--- src/rtl/imem_loader_pkg.sv ---
// imem_loader_pkg: state encoding and widths shared by the loader, instruction memory and fetch stage
package imem_loader_pkg;
  localparam int DATA_W = 16;
  localparam int ADDR_W = 16;
  localparam int HDR_BYTES = 2;
  localparam int CHK_BYTES = 1;
  typedef enum logic [2:0] {
    IDLE   = 3'd0,
    LEN_LO = 3'd1,
    LEN_HI = 3'd2,
    DAT_LO = 3'd3,
    DAT_HI = 3'd4,
    CHK    = 3'd5,
    DONE   = 3'd6,
    ERR    = 3'd7
  } state_t;
endpackage

--- src/rtl/imem_loader.sv ---
// imem_loader: boot loader streaming a length-prefixed, XOR-checked byte image into instruction memory
module imem_loader
  import imem_loader_pkg::*;
#(
  parameter int DATA_WIDTH = DATA_W,
  parameter int ADDR_WIDTH = ADDR_W,
  parameter int MEM_WORDS = 1024
) (
  input  logic                  clk,
  input  logic                  rst,
  input  logic                  start,
  input  logic [7:0]            in_byte,
  input  logic                  in_valid,
  output logic                  in_ready,
  output logic [ADDR_WIDTH-1:0] mem_addr,
  output logic [DATA_WIDTH-1:0] mem_data,
  output logic                  mem_we,
  output logic                  cpu_hold,
  output logic                  done,
  output logic                  error
);
  state_t state, nxt;
  logic [7:0] len_lo, lo, xr;
  logic [ADDR_WIDTH-1:0] wcnt, last;
  logic [15:0] n;
  logic acc, oversize, restart;
  assign in_ready = state inside {LEN_LO, LEN_HI, DAT_LO, DAT_HI, CHK};
  assign acc = in_valid & in_ready;
  assign n = {in_byte, len_lo};
  assign oversize = 32'(n) > 32'(MEM_WORDS);
  assign restart = start & (state inside {IDLE, DONE, ERR});
  assign cpu_hold = state != DONE;
  assign done = state == DONE;
  assign error = state == ERR;
  // state register
  always_ff @(posedge clk or posedge rst)
    if (rst) state <= IDLE;
    else state <= nxt;
  // next-state decode; start only matters in IDLE and the terminal states
  always_comb begin
    nxt = state;
    case (state)
      LEN_LO: nxt = acc ? LEN_HI : state;
      LEN_HI: nxt = !acc ? state : oversize ? ERR : n == 16'd0 ? CHK : DAT_LO;
      DAT_LO: nxt = acc ? DAT_HI : state;
      DAT_HI: nxt = !acc ? state : wcnt == last ? CHK : DAT_LO;
      CHK:    nxt = !acc ? state : in_byte == xr ? DONE : ERR;
      default: nxt = restart ? LEN_LO : state;
    endcase
  end
  // byte assembly, running checksum and the registered memory write port
  always_ff @(posedge clk or posedge rst)
    if (rst) begin
      len_lo <= '0;
      lo <= '0;
      xr <= '0;
      wcnt <= '0;
      last <= '0;
      mem_addr <= '0;
      mem_data <= '0;
      mem_we <= 1'b0;
    end else begin
      mem_we <= acc && state == DAT_HI;
      if (restart) begin
        wcnt <= '0;
        xr <= '0;
      end else if (acc) begin
        if (state != CHK) xr <= xr ^ in_byte;
        if (state == LEN_LO) len_lo <= in_byte;
        if (state == LEN_HI) last <= ADDR_WIDTH'(n - 16'd1);
        if (state == DAT_LO) lo <= in_byte;
        if (state == DAT_HI) begin
          mem_addr <= wcnt;
          mem_data <= DATA_WIDTH'({in_byte, lo});
          wcnt <= wcnt + ADDR_WIDTH'(1);
        end
      end
    end
endmodule

--- config.mk ---
export PLATFORM = asap7
export DESIGN_NAME = imem_loader
export DESIGN_NICKNAME = d
export VERILOG_FILES = /design/src/rtl/imem_loader_pkg.sv /design/src/rtl/imem_loader.sv
export SDC_FILE = /design/constraint.sdc
export NUM_CORES = 1
export LEC_CHECK = 0
export BUFFER_PORTS_ARGS = -buffer_cell BUFx3_ASAP7_75t_R
export CAP_MARGIN = 20
export CORE_AREA = 1 1 16 8.8
export CORNER = TC
export CTS_CLUSTER_DIAMETER = 25
export DETAILED_ROUTE_END_ITERATION = 6
export DIE_AREA = 0 0 17 9.8
export PLACE_DENSITY = 0.89
export SETUP_SLACK_MARGIN = 20.0
export SLEW_MARGIN = 20
export SYNTH_ARGS = -nofsm -noshare
export SYNTH_HDL_FRONTEND = slang
export SYNTH_SLANG_ARGS = --single-unit
--- constraint.sdc ---
# times in ps, capacitances in fF
create_clock -name clk -period 560 [get_ports clk]
set_input_delay 0 -clock clk [delete_from_list [all_inputs] [get_ports clk]]
set_output_delay 0 -clock clk [all_outputs]
set_load 1 [all_outputs]
# Yosys cells after proc, flatten, opt, wreduce, memory -nomap -nowiden
# Cells that the tools add are included.
op_classes:
  addsub: 2
  n_lt_le_gt_ge: 1
  n_eq_ne: 16
  mux: 17
  bitwise_logic: 4
  reduce_logical: 16
ops:
  columns: ["cell", "n"]
  rows:
  - ["2-to-1 mux 16 bit", 3]
  - ["2-to-1 mux 3 bit", 9]
  - ["2-to-1 mux 8 bit", 3]
  - ["adder 16 x 1 -> 16 bit, second input constant", 1]
  - ["equality test 16 bit", 1]
  - ["> comparator 16 x 11 -> 1 bit, second input constant", 1]
  - ["logical NOT 16 bit", 1]
  - ["subtractor 16 x 1 -> 16 bit, second input constant", 1]
  - ["one-hot mux 3 bit (5 select lines)", 1]
  - ["equality test 3 bit, second input constant", 4]
  - ["AND reduction 3 bit", 4]
  - ["!= test 2 bit, second input constant", 5]
  - ["equality test 8 bit", 1]
  - ["bitwise XOR 8 bit", 1]
  - ["equality test 3 x 2 -> 1 bit, second input constant", 2]
  - ["!= test 3 bit, second input constant", 2]
  - ["AND reduction 6 bit", 1]
  - ["nonzero test 2 bit", 3]
  - ["nonzero test 6 bit", 1]
  - ["nonzero test 5 bit", 1]
  - ["AND reduction 2 bit", 2]
  - ["equality test 3 x 1 -> 1 bit, second input constant", 1]
  - ["logical NOT 3 bit", 1]
  - ["nonzero test 3 bit", 1]
  - ["other kinds (4)", 5]
word_totals:
  regBits: 92
  in_bits: 12
  wordCells: 65

# Depth between registers and ports, before layout
# Gate-level depths: netlist (run 1).
logic_depth:
  ltp_word: 5
  depth_mapped: 8
  depth_no_buf: 5

# Worst setup path after synthesis (run 1)
# No wires, ideal clock.
synth_path:
  path_kind: "reg-to-reg"
  startpoint: "reg wcnt[0]"
  endpoint: "reg wcnt[14]"
  setup_ps: 18.8
  t_arrival_ps: 279.5
  required_ps: 541.2
  slack_ps: 261.7
  path_stages_with_launch: 7
  path_buffers: 1
  period_less_slack_ps: 298.3
  cell_sequence: "DFFASRHQNx1 > OR2x2 > OR5x1 > BUFx3 > OR3x1 > XOR2x2 > AND2x2"
synth_between:
  elab_chain_len: 4
synth_rtl:
  columns: ["item", "line_no", "source"]
  rows:
  - ["start: declaration", "imem_loader.sv:24", "logic [ADDR_WIDTH-1:0] wcnt, last;"]
  - ["start signal: assignment", "imem_loader.sv:75", "wcnt <= wcnt + ADDR_WIDTH'(1);"]
  - ["adder 16 x 1 -> 16 bit", "imem_loader.sv:75", null]
  - ["2-to-1 mux 16 bit", "imem_loader.sv:72", "if (state == DAT_HI) begin"]
  - ["2-to-1 mux 16 bit", "imem_loader.sv:67", "end else if (acc) begin"]
  - ["2-to-1 mux 16 bit", "imem_loader.sv:64", "if (restart) begin"]
# Every way passes these cells. The select of a mux whose other input is x is not followed.
# A chain may end at the register's enable or synchronous reset.

# Worst setup path after layout (run 1)
layout_path:
  startpoint: "reg state[0]"
  endpoint: "reg mem_addr[1]"
layout_between:
  elab_chain_len: 5
layout_rtl:
  columns: ["item", "line_no", "source"]
  rows:
  - ["start: declaration", "imem_loader.sv:22", "state_t state, nxt;"]
  - ["start signal: assignment", "imem_loader.sv:38", "else state <= nxt;"]
  - ["equality test 3 bit or logical NOT 3 bit (tied branches)", "imem_loader.sv:31", "assign restart = start & (state inside {IDLE, DONE, ERR});"]
  - ["nonzero test 3 bit", "imem_loader.sv:31", null]
  - ["AND 1 bit", "imem_loader.sv:31", null]
  - ["NOT 1 bit (no line)", null, null]
  - ["AND reduction 3 bit (no line) (*)", null, null]
  - ["end signal: assignment", "imem_loader.sv:73", "mem_addr <= wcnt;"]
  - ["end: declaration", "imem_loader.sv:15", "output logic [ADDR_WIDTH-1:0] mem_addr,"]
# Every way passes the cells marked *; elsewhere a longest branch is shown, timed or not.

==> results of run 1 <==
-- through the flow --
| step | hold slack [ps] | utilization | cells | instance area [um^2] |
|---|---|---|---|---|
| global placement | 32.91 | 0.7047 | 643 | 79.69 |
| floorplan | 8.229 | - | 567 | 75.96 |
| global route | 1.308 | 0.7389 | 690 | 83.56 |
| CTS | 0.005010 | 0.7376 | 688 | 83.41 |
| detailed placement | 33.74 | 0.7047 | 643 | 79.69 |
| finish | 3.585 | 0.7389 | 690 | 83.56 |
-- worst max-delay path, stage by stage (launching register included) --
cell	delay, ps
DFFASRHQNx1	105
INVx1	40
OR3x1	65
INVx2	83
BUFx6f	56
OA21x2	30
-- placed cells by master (no fill, tap or decap), drive strengths merged --
master and n:
DFFASRHQN 92, TIEHI 92, BUF 92, NAND2 73, OA21 66, INV 55
XNOR2 29, OR3 15, AND3 15, AND2 13, AO21 12, XOR2 12
NOR2 11, OR2 11, OAI22 8, AND5 8, AND4 6, AOI21 6
OAI21 4, OR4 4, OR5 3, NAND3 2, OA211 2, OA31 1
AO221 1, AOI22 1
-- layout make-up --
| type | instances | area [um^2] | area share |
|---|---|---|---|
| Clock buffer | 11 | 1.166 | 0.01396 |
| Clock inverter | 5 | 0.4374 | 0.005235 |
| Inverter | 50 | 2.231 | 0.02670 |
| Multi-Input combinational cell | 303 | 32.50 | 0.3889 |
| Sequential cell | 92 | 34.88 | 0.4174 |
| Tap cell | 56 | 1.633 | 0.01954 |
| Tie cell | 92 | 4.024 | 0.04816 |
| Timing Repair Buffer | 81 | 6.692 | 0.08009 |
-- logic make-up after synthesis --
family | Yosys count
and+or+nand+nor | 161
buffers and inverters | 80
AOI/OAI and AO/OA | 101
DFF | 92
xor gates and xnor gates | 41
other | 1
-- synthesized netlist by cell type, types with 12 or more instances --
library cell / instances / area share
DFFASRHQNx1: 92 / 0.48
NAND2x1: 72 / 0.088
OA21x2: 66 / 0.094
INVx1: 49 / 0.030
XNOR2x2: 29 / 0.065
BUFx2: 24 / 0.024
AND3x1: 15 / 0.018
OR3x1: 15 / 0.018
AO21x1: 12 / 0.015
-- power breakdown --
group | internal (uW) | switching (uW) | total [uW]
Sequential | 299 | 75.0 | 374
Clock | 41.2 | 67.6 | 109
Combinational | 227 | 168 | 395
-- registers in the layout, summed over array words and instances, names as in the netlist --
register / cells
mem_we: 1
state: 3
wcnt: 16
len_lo: 8
mem_data: 16
mem_addr: 16
xr: 8
lo: 8
last: 16
-- per-layer routing --
metal  global-route usage  vias up
M6                      0        0
M3                 0.1861      447
M2                 0.2654     2710
M1                      -     1762
M5                0.02235        0
M4                0.05269       46
M7                      0        -
-- worst min path at each step --
stage                         endpoint  slack, ps
2_1_floorplan        xr[0]$_DFFE_PP0P_          8
3_3_place_gp   mem_data[2]$_DFFE_PP0P_         33
3_5_place_dp         lo[0]$_DFFE_PP0P_         34
4_1_cts        mem_data[9]$_DFFE_PP0P_      0.005
5_1_grt           last[15]$_DFFE_PP0P_          1
6_report          last[10]$_DFFE_PP0P_          4
-- what timing repair did --
action / in CTS / in global routing
gates resized for setup: 0 / 0
hold buffers: 29 / 2
setup endpoints to repair: 0 / 0
endpoints found under the hold margin: 85 / 3
==> reports/metrics.csv, run 1 <==
stage;metric;value;unit
job;drv_cap;0;
yosys;ys_types;34;
cts;cts_buffers;9;
floorplan;row_count;28;
yosys;syn_inst;476;
yosys;syn_area;71.98;um^2
status;status;complete, no violations;
timing;final.min_clock_period;412.2;ps
floorplan;pin_count;49;
final_layout;fillers;528;
yosys;synth_comb_area_leader;simple AND/OR/NAND/NOR gates;
timing;setup_tns;0;ps
route;vias;4965;
route;wl;1407;um
yosys;synth_compound_area_frac;0.1509;
power_and_ir_drop;fin_total_pwr;877.6;uW
worst_setup_path;critPathArrivalTime;461;ps
floorplan;die_w;17;um
grt;grt_pass1_vias;4410;
route;routed.top_layer;M5;
placement;pre_cts_ws;169.5;ps
yosys;yosys.area_share.simple;0.2090;
timing;max_freq;2.426;GHz
yosys;synth-async-reset-ratio;1.000;
route;wl_m4;257;um
final_layout;drive_above_1_share;0.3691;
power_and_ir_drop;power_density;10500;nW/um^2
worst_setup_path;reg2reg_slack;148;ps
worst_setup_path;criticalPathCategory;reg2reg;
floorplan;start_util;0.6365;
grt;grt_max_degree;46;
timing;hold_violations;0;
placement;hpwl;960.2;um
worst_setup_path;start_kind;register;
cts;cts_setup_buffers;0;
grt;grt_pass1_wl;2246;um
route;drc;0;
worst_setup_path;cp-startpoint;state[0]$_DFFE_PP0P_;
timing;setup_viol;0;
yosys;yosysWarnings;1;
worst_setup_path;reg2reg_from;state[0]$_DFFE_PP0P_;
cts;htree_levels;3;
floorplan;core_area;113.1;um^2
route;wire_per_inst;2.039;um
route;m3_length;635;um
worst_setup_path;cp_max_fo;31;
power_and_ir_drop;p_leak;0.05665;uW
timing;slew_headroom;0.5233;
timing;worstMarginPinSlew;152.5;ps
power_and_ir_drop;peakVddDrop;0.003157;V
timing;clock_skew;4.697;ps
timing;slew_viol_final;0;
placement;routabilityCongestion;0.5676;
worst_setup_path;worstPathRequired;609;ps
final_layout;diodes;0;
cts;cts_root_buf;BUFx4;
hold_path;holdPathStages;4;
route;avgViaCountPerCell;7.196;
grt;gr-usage-all-layers;0.1061;
final_layout;area_growth;16.08;%
yosys;ys.flop_type;DFFASRHQNx1;
placement;port_buffers;48;
worst_setup_path;reg2reg_to;mem_addr[1]$_DFFE_PP0P_;
floorplan;dieArea;166.6;um^2
timing;fin_crit_sh;0.7361;
yosys;synth_xor_area_frac;0.09155;
timing;rsz0062_at_grt;false;
cts;clkSinkCount;92;
floorplan;fp.dieH;9.800;um
grt;gr-total-overflow;0;
route;drtAntennaViolNets;0;
yosys;avgSynthCellArea;0.1512;um^2
worst_setup_path;endpoint;mem_addr[1]$_DFFE_PP0P_;
cts;cts_tree;built;
cts;cts.path.max_buffers;2;
yosys;ys_seq_area_frac;0.4845;
worst_setup_path;rr_worst_depth;5;
timing;worst_slack;147.8;ps
hold_path;worst_hold_path_type;in2reg;
hold_path;hp-start;in_byte[2];
route;wl_m2;481;um
worst_setup_path;endpoint_kind;register;
route;initialDrtViolationCount;126;
yosys;synth_adder_area_share;0;
yosys;ys_ff_latch;92;
cts;path_clk_slew;27;ps
final_layout;final_nets;641;
route;drt_first_pass_iters;4;
cts;clk_latency;66;ps
Note: power is estimated with default switching activity, not from simulation.
==> run 2: changes to the inputs <==
--- a/config.mk
+++ b/config.mk
@@ -7,12 +7,12 @@
 export LEC_CHECK = 0
 export BUFFER_PORTS_ARGS = -buffer_cell BUFx3_ASAP7_75t_R
 export CAP_MARGIN = 20
-export CORE_AREA = 1 1 16 8.8
+export CORE_AREA = 1 1 16.6 9.1
 export CORNER = TC
 export CTS_CLUSTER_DIAMETER = 25
 export DETAILED_ROUTE_END_ITERATION = 6
-export DIE_AREA = 0 0 17 9.8
-export PLACE_DENSITY = 0.89
+export DIE_AREA = 0 0 17.6 10.1
+export PLACE_DENSITY = 0.84
 export SETUP_SLACK_MARGIN = 20.0
 export SLEW_MARGIN = 20
 export SYNTH_ARGS = -nofsm -noshare
==> constraint.sdc (replaced) <==
# times in ps, capacitances in fF
create_clock -name clk -period 410 [get_ports clk]
set_input_delay 0 -clock clk [delete_from_list [all_inputs] [get_ports clk]]
set_output_delay 0 -clock clk [all_outputs]
set_load 1 [all_outputs]
==> reports/metrics.csv, run 2 (synthesis results as in run 1) <==
stage;metric;value;unit;change
floorplan;pin_count;49;;unchanged
hold_path;worst_hold_path_type;in2reg;;unchanged
final_layout;final_util;0.6882;;was 0.7389
route;wl_m2;514;um;was 481 um
cts;clk_latency;67;ps;was 66 ps
power_and_ir_drop;fin_total_pwr;1196;uW;was 877.6 uW
placement;port_buffers;48;;unchanged
worst_setup_path;cp_max_fo;51;;was 31
grt;gr-usage-all-layers;0.1013;;was 0.1061
final_layout;fillers;615;;was 528
final_layout;final-seq-area;34.88;um^2;unchanged
worst_setup_path;crit_buf_inv;2;;was 3
timing;slew_viol_final;0;;unchanged
cts;cts.path.max_buffers;2;;unchanged
worst_setup_path;slowest_stage;DFFASRHQNx1;;unchanged
worst_setup_path;worstPathRequired;460;ps;was 609 ps
placement;routabilityCongestion;0.5802;;was 0.5676
status;status;complete, no violations;;unchanged
route;wl;1423;um;was 1407 um
cts;cts_resized;0;;unchanged
cts;cts_root_buf;BUFx4;;unchanged
placement;dp.cells;647;;was 643
final_layout;final_cell_mix;DFFASRHQNx1, TIEHIx1, NAND2x1, OA21x2, BUFx3;;unchanged
route;initialDrtViolationCount;146;;was 126
job;drv_cap;0;;unchanged
timing;worstMarginPinSlew;237.2;ps;was 152.5 ps
cts;cts_setup_buffers;0;;unchanged
final_layout;final_cells;689;;was 690
route;wl_m4;252;um;was 257 um
floorplan;core_area;121.8;um^2;was 113.1 um^2
floorplan;die_w;17.60;um;was 17 um
timing;setup_tns;0;ps;unchanged
final_layout;area_growth;16.43;%;was 16.08%
route;avgViaCountPerCell;7.181;;was 7.196
power_and_ir_drop;power_density;14270;nW/um^2;was 10500 nW/um^2
final_layout;final_nets;639;;was 641
cts;cts_buffers;9;;unchanged
grt;grt_pass1_wl;2229;um;was 2246 um
worst_setup_path;max_stage_delay;110;ps;was 105 ps
route;m3_length;627;um;was 635 um
timing;slew_headroom;0.2588;;was 0.5233
grt;gr-total-overflow;0;;unchanged
route;vias;4948;;was 4965
worst_setup_path;path_cells;OR3x1 -> INVx2 -> BUFx6f -> OA21x2;;was INVx1 -> OR3x1 -> INVx2 -> BUFx6f -> OA21x2
route;drc;0;;unchanged
final_layout;diodes;0;;unchanged
timing;rsz0062_at_grt;false;;unchanged
floorplan;fp.dieH;10.10;um;was 9.800 um
route;drt_first_pass_iters;4;;unchanged
cts;cts_tree;built;;unchanged
cts;path_clk_slew;28;ps;was 27 ps
cts;htree_levels;3;;unchanged
cts;clkSinkCount;92;;unchanged
worst_setup_path;critPathArrivalTime;405;ps;was 461 ps
floorplan;start_util;0.5911;;was 0.6365
worst_setup_path;start_kind;register;;unchanged
placement;hpwl;978.9;um;was 960.2 um
final_layout;drive_above_1_share;0.3661;;was 0.3691
grt;grt_max_degree;63;;was 46
worst_setup_path;cp_top_family;flip-flops;;was buffers and inverters
timing;clock_skew;4.940;ps;was 4.697 ps
worst_setup_path;criticalPathCategory;reg2reg;;unchanged
grt;grt_pass1_vias;4323;;was 4410
timing;hold_slack;2.357;ps;was 3.585 ps
route;drtAntennaViolNets;0;;unchanged
timing;final.min_clock_period;355.2;ps;was 412.2 ps
timing;setup_viol;0;;unchanged
worst_setup_path;endpoint_kind;register;;unchanged
power_and_ir_drop;p_leak;0.05646;uW;was 0.05665 uW
cts;cts_hold_buf;25;;was 29
power_and_ir_drop;peakVddDrop;0.004925;V;was 0.003157 V
final_layout;multi_input_comb_area;32.50;um^2;unchanged
timing;max_freq;2.815;GHz;was 2.426 GHz
timing;hold_violations;0;;unchanged
floorplan;dieArea;177.8;um^2;was 166.6 um^2
floorplan;row_count;29;;was 28
timing;fin_crit_sh;0.8664;;was 0.7361
route;wire_per_inst;2.065;um;was 2.039 um
[run 2: per-stage QoR]
| stage | cell area, um^2 | setup slack (ps) |
|---|---|---|
| after global routing | 83.81 | 49.42 |
| after detailed placement | 79.93 | 68.77 |
| after floorplan | 75.96 | 111.7 |
| after global placement | 79.93 | 72.37 |
| after CTS | 83.66 | 63.56 |
| final | 83.81 | 54.79 |
[run 2: area by class of cell]
type / instances / area share
clock inverters: 6 / 0.01183
repair buffers: 79 / 0.07846
inverters: 50 / 0.02662
multi-input cells: 303 / 0.3878
well taps: 58 / 0.02018
flip-flops and latches: 92 / 0.4161
clock buffers: 9 / 0.01096
tie cells: 92 / 0.04802
[run 2: final timing paths]
path	start	endpoint	slack, ps	cells past startpoint
worst max register to register	state[2]$_DFFE_PP0P_	mem_addr[7]$_DFFE_PP0P_	55	4
worst max-delay path	state[2]$_DFFE_PP0P_	mem_addr[7]$_DFFE_PP0P_	55	4
max in group asynchronous	rst	last[14]$_DFFE_PP0P_	270	6
worst min-delay path	in_byte[4]	last[12]$_DFFE_PP0P_	2	5
worst min register to register	xr[0]$_DFFE_PP0P_	xr[0]$_DFFE_PP0P_	61	1
min in group asynchronous	rst	mem_data[6]$_DFFE_PP0P_	5	5
[run 2: metal layers]
layer / vias up / part of all wire / GRT usage
M1: 1757 / - / -
M3: 445 / 0.44 / 0.1778
M4: 37 / 0.18 / 0.04855
M2: 2707 / 0.36 / 0.2574
M6: 0 / 0 / 0
M7: - / 0 / 0
M5: 2 / 0.019 / 0.01794
[run 2: tightest hold or removal path: cells and delay by family]
| kind | cells | cell delay, ps |
|---|---|---|
| buf+inv | 2 | 32 |
| simple gates | 1 | 24 |
| compound gates | 2 | 29 |
[run 2: report_power, final]
part / switching, uW / internal (uW) / leakage (uW) / total (uW)
Sequential: 90.8 / 408 / 0.0161 / 499
Combinational: 240 / 311 / 0.0386 / 551
Clock: 97.4 / 48.4 / 0.00177 / 146
Total: 428 / 768 / 0.0565 / 1200
==> run 3: changes to the inputs <==
--- a/config.mk
+++ b/config.mk
@@ -12,7 +12,7 @@
 export CTS_CLUSTER_DIAMETER = 25
 export DETAILED_ROUTE_END_ITERATION = 6
 export DIE_AREA = 0 0 17.6 10.1
-export PLACE_DENSITY = 0.84
+export PLACE_DENSITY = 0.81
 export SETUP_SLACK_MARGIN = 20.0
 export SLEW_MARGIN = 20
 export SYNTH_ARGS = -nofsm -noshare
==> reports/metrics.csv, run 3 (synthesis results as in run 1) <==
stage;metric;value;unit;change
grt;grt_pass1_vias;4157;;was 4323
timing;max_freq;2.949;GHz;was 2.815 GHz
cts;clkSinkCount;92;;unchanged
placement;hpwl;934.7;um;was 978.9 um
worst_setup_path;criticalPathCategory;reg2reg;;unchanged
final_layout;drive_above_1_share;0.3740;;was 0.3661
route;wire_per_inst;1.968;um;was 2.065 um
worst_setup_path;reg2reg_from;wcnt[0]$_DFFE_PP0P_;;was state[2]$_DFFE_PP0P_
cts;cts_tree;built;;unchanged
floorplan;fp.dieH;10.10;um;unchanged
timing;hold_violations;0;;unchanged
hold_path;worst_hold_path_type;in2reg;;unchanged
worst_setup_path;reg2reg_to;wcnt[12]$_DFFE_PP0P_;;was mem_addr[7]$_DFFE_PP0P_
cts;clk_latency;66;ps;was 67 ps
grt;gr-usage-all-layers;0.09606;;was 0.1013
worst_setup_path;reg2reg_slack;71;ps;was 55 ps
floorplan;row_count;29;;unchanged
cts;path_clk_slew;29;ps;was 28 ps
worst_setup_path;start_kind;register;;unchanged
floorplan;pin_count;49;;unchanged
route;initialDrtViolationCount;71;;was 146
worst_setup_path;max_stage_delay;91;ps;was 110 ps
floorplan;start_util;0.5911;;unchanged
final_layout;final_cells;697;;was 689
route;vias;4877;;was 4948
hold_path;hold_end;last[10]$_DFFE_PP0P_;;was last[12]$_DFFE_PP0P_
timing;setup_tns;0;ps;unchanged
grt;grt_max_degree;81;;was 63
final_layout;final_nets;646;;was 639
power_and_ir_drop;fin_total_pwr;1198;uW;was 1196 uW
timing;fin_crit_sh;0.8271;;was 0.8664
timing;clock_skew;4.476;ps;was 4.940 ps
timing;final.min_clock_period;339.1;ps;was 355.2 ps
timing;rsz0062_at_grt;false;;unchanged
grt;grt_pass1_wl;2137;um;was 2229 um
floorplan;die_w;17.60;um;unchanged
status;status;complete, no violations;;unchanged
final_layout;final_cell_mix;DFFASRHQNx1, TIEHIx1, NAND2x1, OA21x2, BUFx3;;unchanged
cts;cts_buffers;9;;unchanged
final_layout;final_util;0.6953;;was 0.6882
grt;gr-total-overflow;0;;unchanged
worst_setup_path;slowest_stage;OR5x1;;was DFFASRHQNx1
timing;hold_slack;2.718;ps;was 2.357 ps
cts;htree_levels;3;;unchanged
cts;cts.path.max_buffers;2;;unchanged
timing;slew_viol_final;0;;unchanged
worst_setup_path;worstPathRequired;459;ps;was 460 ps
power_and_ir_drop;power_density;14150;nW/um^2;was 14270 nW/um^2
placement;dp.cells;649;;was 647
placement;routabilityCongestion;0.5543;;was 0.5802
power_and_ir_drop;p_leak;0.05790;uW;was 0.05646 uW
timing;worstMarginPinSlew;152.5;ps;was 237.2 ps
timing;setup_viol;0;;unchanged
route;drc;0;;unchanged
job;drv_cap;0;;unchanged
route;avgViaCountPerCell;6.997;;was 7.181
cts;cts_root_buf;BUFx4;;unchanged
floorplan;core_area;121.8;um^2;unchanged
worst_setup_path;rr_worst_depth;5;;was 4
worst_setup_path;endpoint_kind;register;;unchanged
route;drt_first_pass_iters;4;;unchanged
timing;slew_headroom;0.5235;;was 0.2588
worst_setup_path;path_cells;OR2x2 -> OR5x1 -> OR4x1 -> XOR2x2 -> AND2x4;;was OR3x1 -> INVx2 -> BUFx6f -> OA21x2
power_and_ir_drop;peakVddDrop;0.005019;V;was 0.004925 V
cts;cts_setup_buffers;0;;unchanged
route;wl;1372;um;was 1423 um
hold_path;hp-start;in_byte[2];;was in_byte[4]
final_layout;area_growth;17.62;%;was 16.43%
worst_setup_path;critPathArrivalTime;388;ps;was 405 ps
hold_path;holdPathStages;4;;was 5
floorplan;dieArea;177.8;um^2;unchanged
final_layout;diodes;0;;unchanged
worst_setup_path;cp_max_fo;14;;was 51
route;drtAntennaViolNets;0;;unchanged
placement;port_buffers;48;;unchanged
## run 3: area by class of cell
type,count,area (um^2)
inverters,50,2.231
tie cells,92,4.024
multi-input cells,303,32.50
fillers,580,37.11
flip-flops and latches,92,34.88
repair buffers,86,7.552
clock buffers,10,0.9914
clock inverters,6,0.8019
well taps,58,1.691
## run 3: worst max path at each step
stage,cells past startpoint,slack (ps),startpoint,endpoint
3_5_place_dp,5,80,wcnt[0]$_DFFE_PP0P_,wcnt[12]$_DFFE_PP0P_
3_3_place_gp,5,86,wcnt[0]$_DFFE_PP0P_,wcnt[12]$_DFFE_PP0P_
6_report,5,71,wcnt[0]$_DFFE_PP0P_,wcnt[12]$_DFFE_PP0P_
5_1_grt,5,65,wcnt[0]$_DFFE_PP0P_,wcnt[12]$_DFFE_PP0P_
2_1_floorplan,6,112,wcnt[0]$_DFFE_PP0P_,wcnt[14]$_DFFE_PP0P_
4_1_cts,5,75,wcnt[0]$_DFFE_PP0P_,wcnt[12]$_DFFE_PP0P_
## run 3: what timing repair did
action | CTS | global route
hold endpoints to repair | 118 | 19
hold buffers | 27 | 3
gates resized for setup | 0 | 0
## run 3: layer usage
| layer | routed length (um) | vias up | GRT usage |
|---|---|---|---|
| M3 | 580 | 376 | 0.1590 |
| M2 | 535 | 2689 | 0.2586 |
| M6 | 0 | 0 | 0 |
| M7 | 0 | - | 0 |
| M4 | 226 | 39 | 0.04143 |
| M5 | 29 | 0 | 0.01842 |
| M1 | - | 1773 | - |
## run 3: per-stage QoR
step	setup WS, ps	cell area (um^2)
global placement	86.25	80.04
detailed placement	79.98	80.04
floorplan	111.7	75.96
global route	64.87	84.67
finish	70.90	84.67
CTS	74.92	83.81
## run 3: where the power goes
group	leakage, uW	internal, uW	switching (uW)	total (uW)
registers	0.0161	408	84.5	493
logic	0.0399	314	242	557
clock network	0.00186	50.9	97.6	149
total	0.0579	773	424	1200
## run 3: critical path: cells and delay by family, from the launching register on
kind | cells | cell delay [ps]
xor gates and xnor gates | 1 | 38
and+or+nand+nor | 4 | 199
DFF | 1 | 85
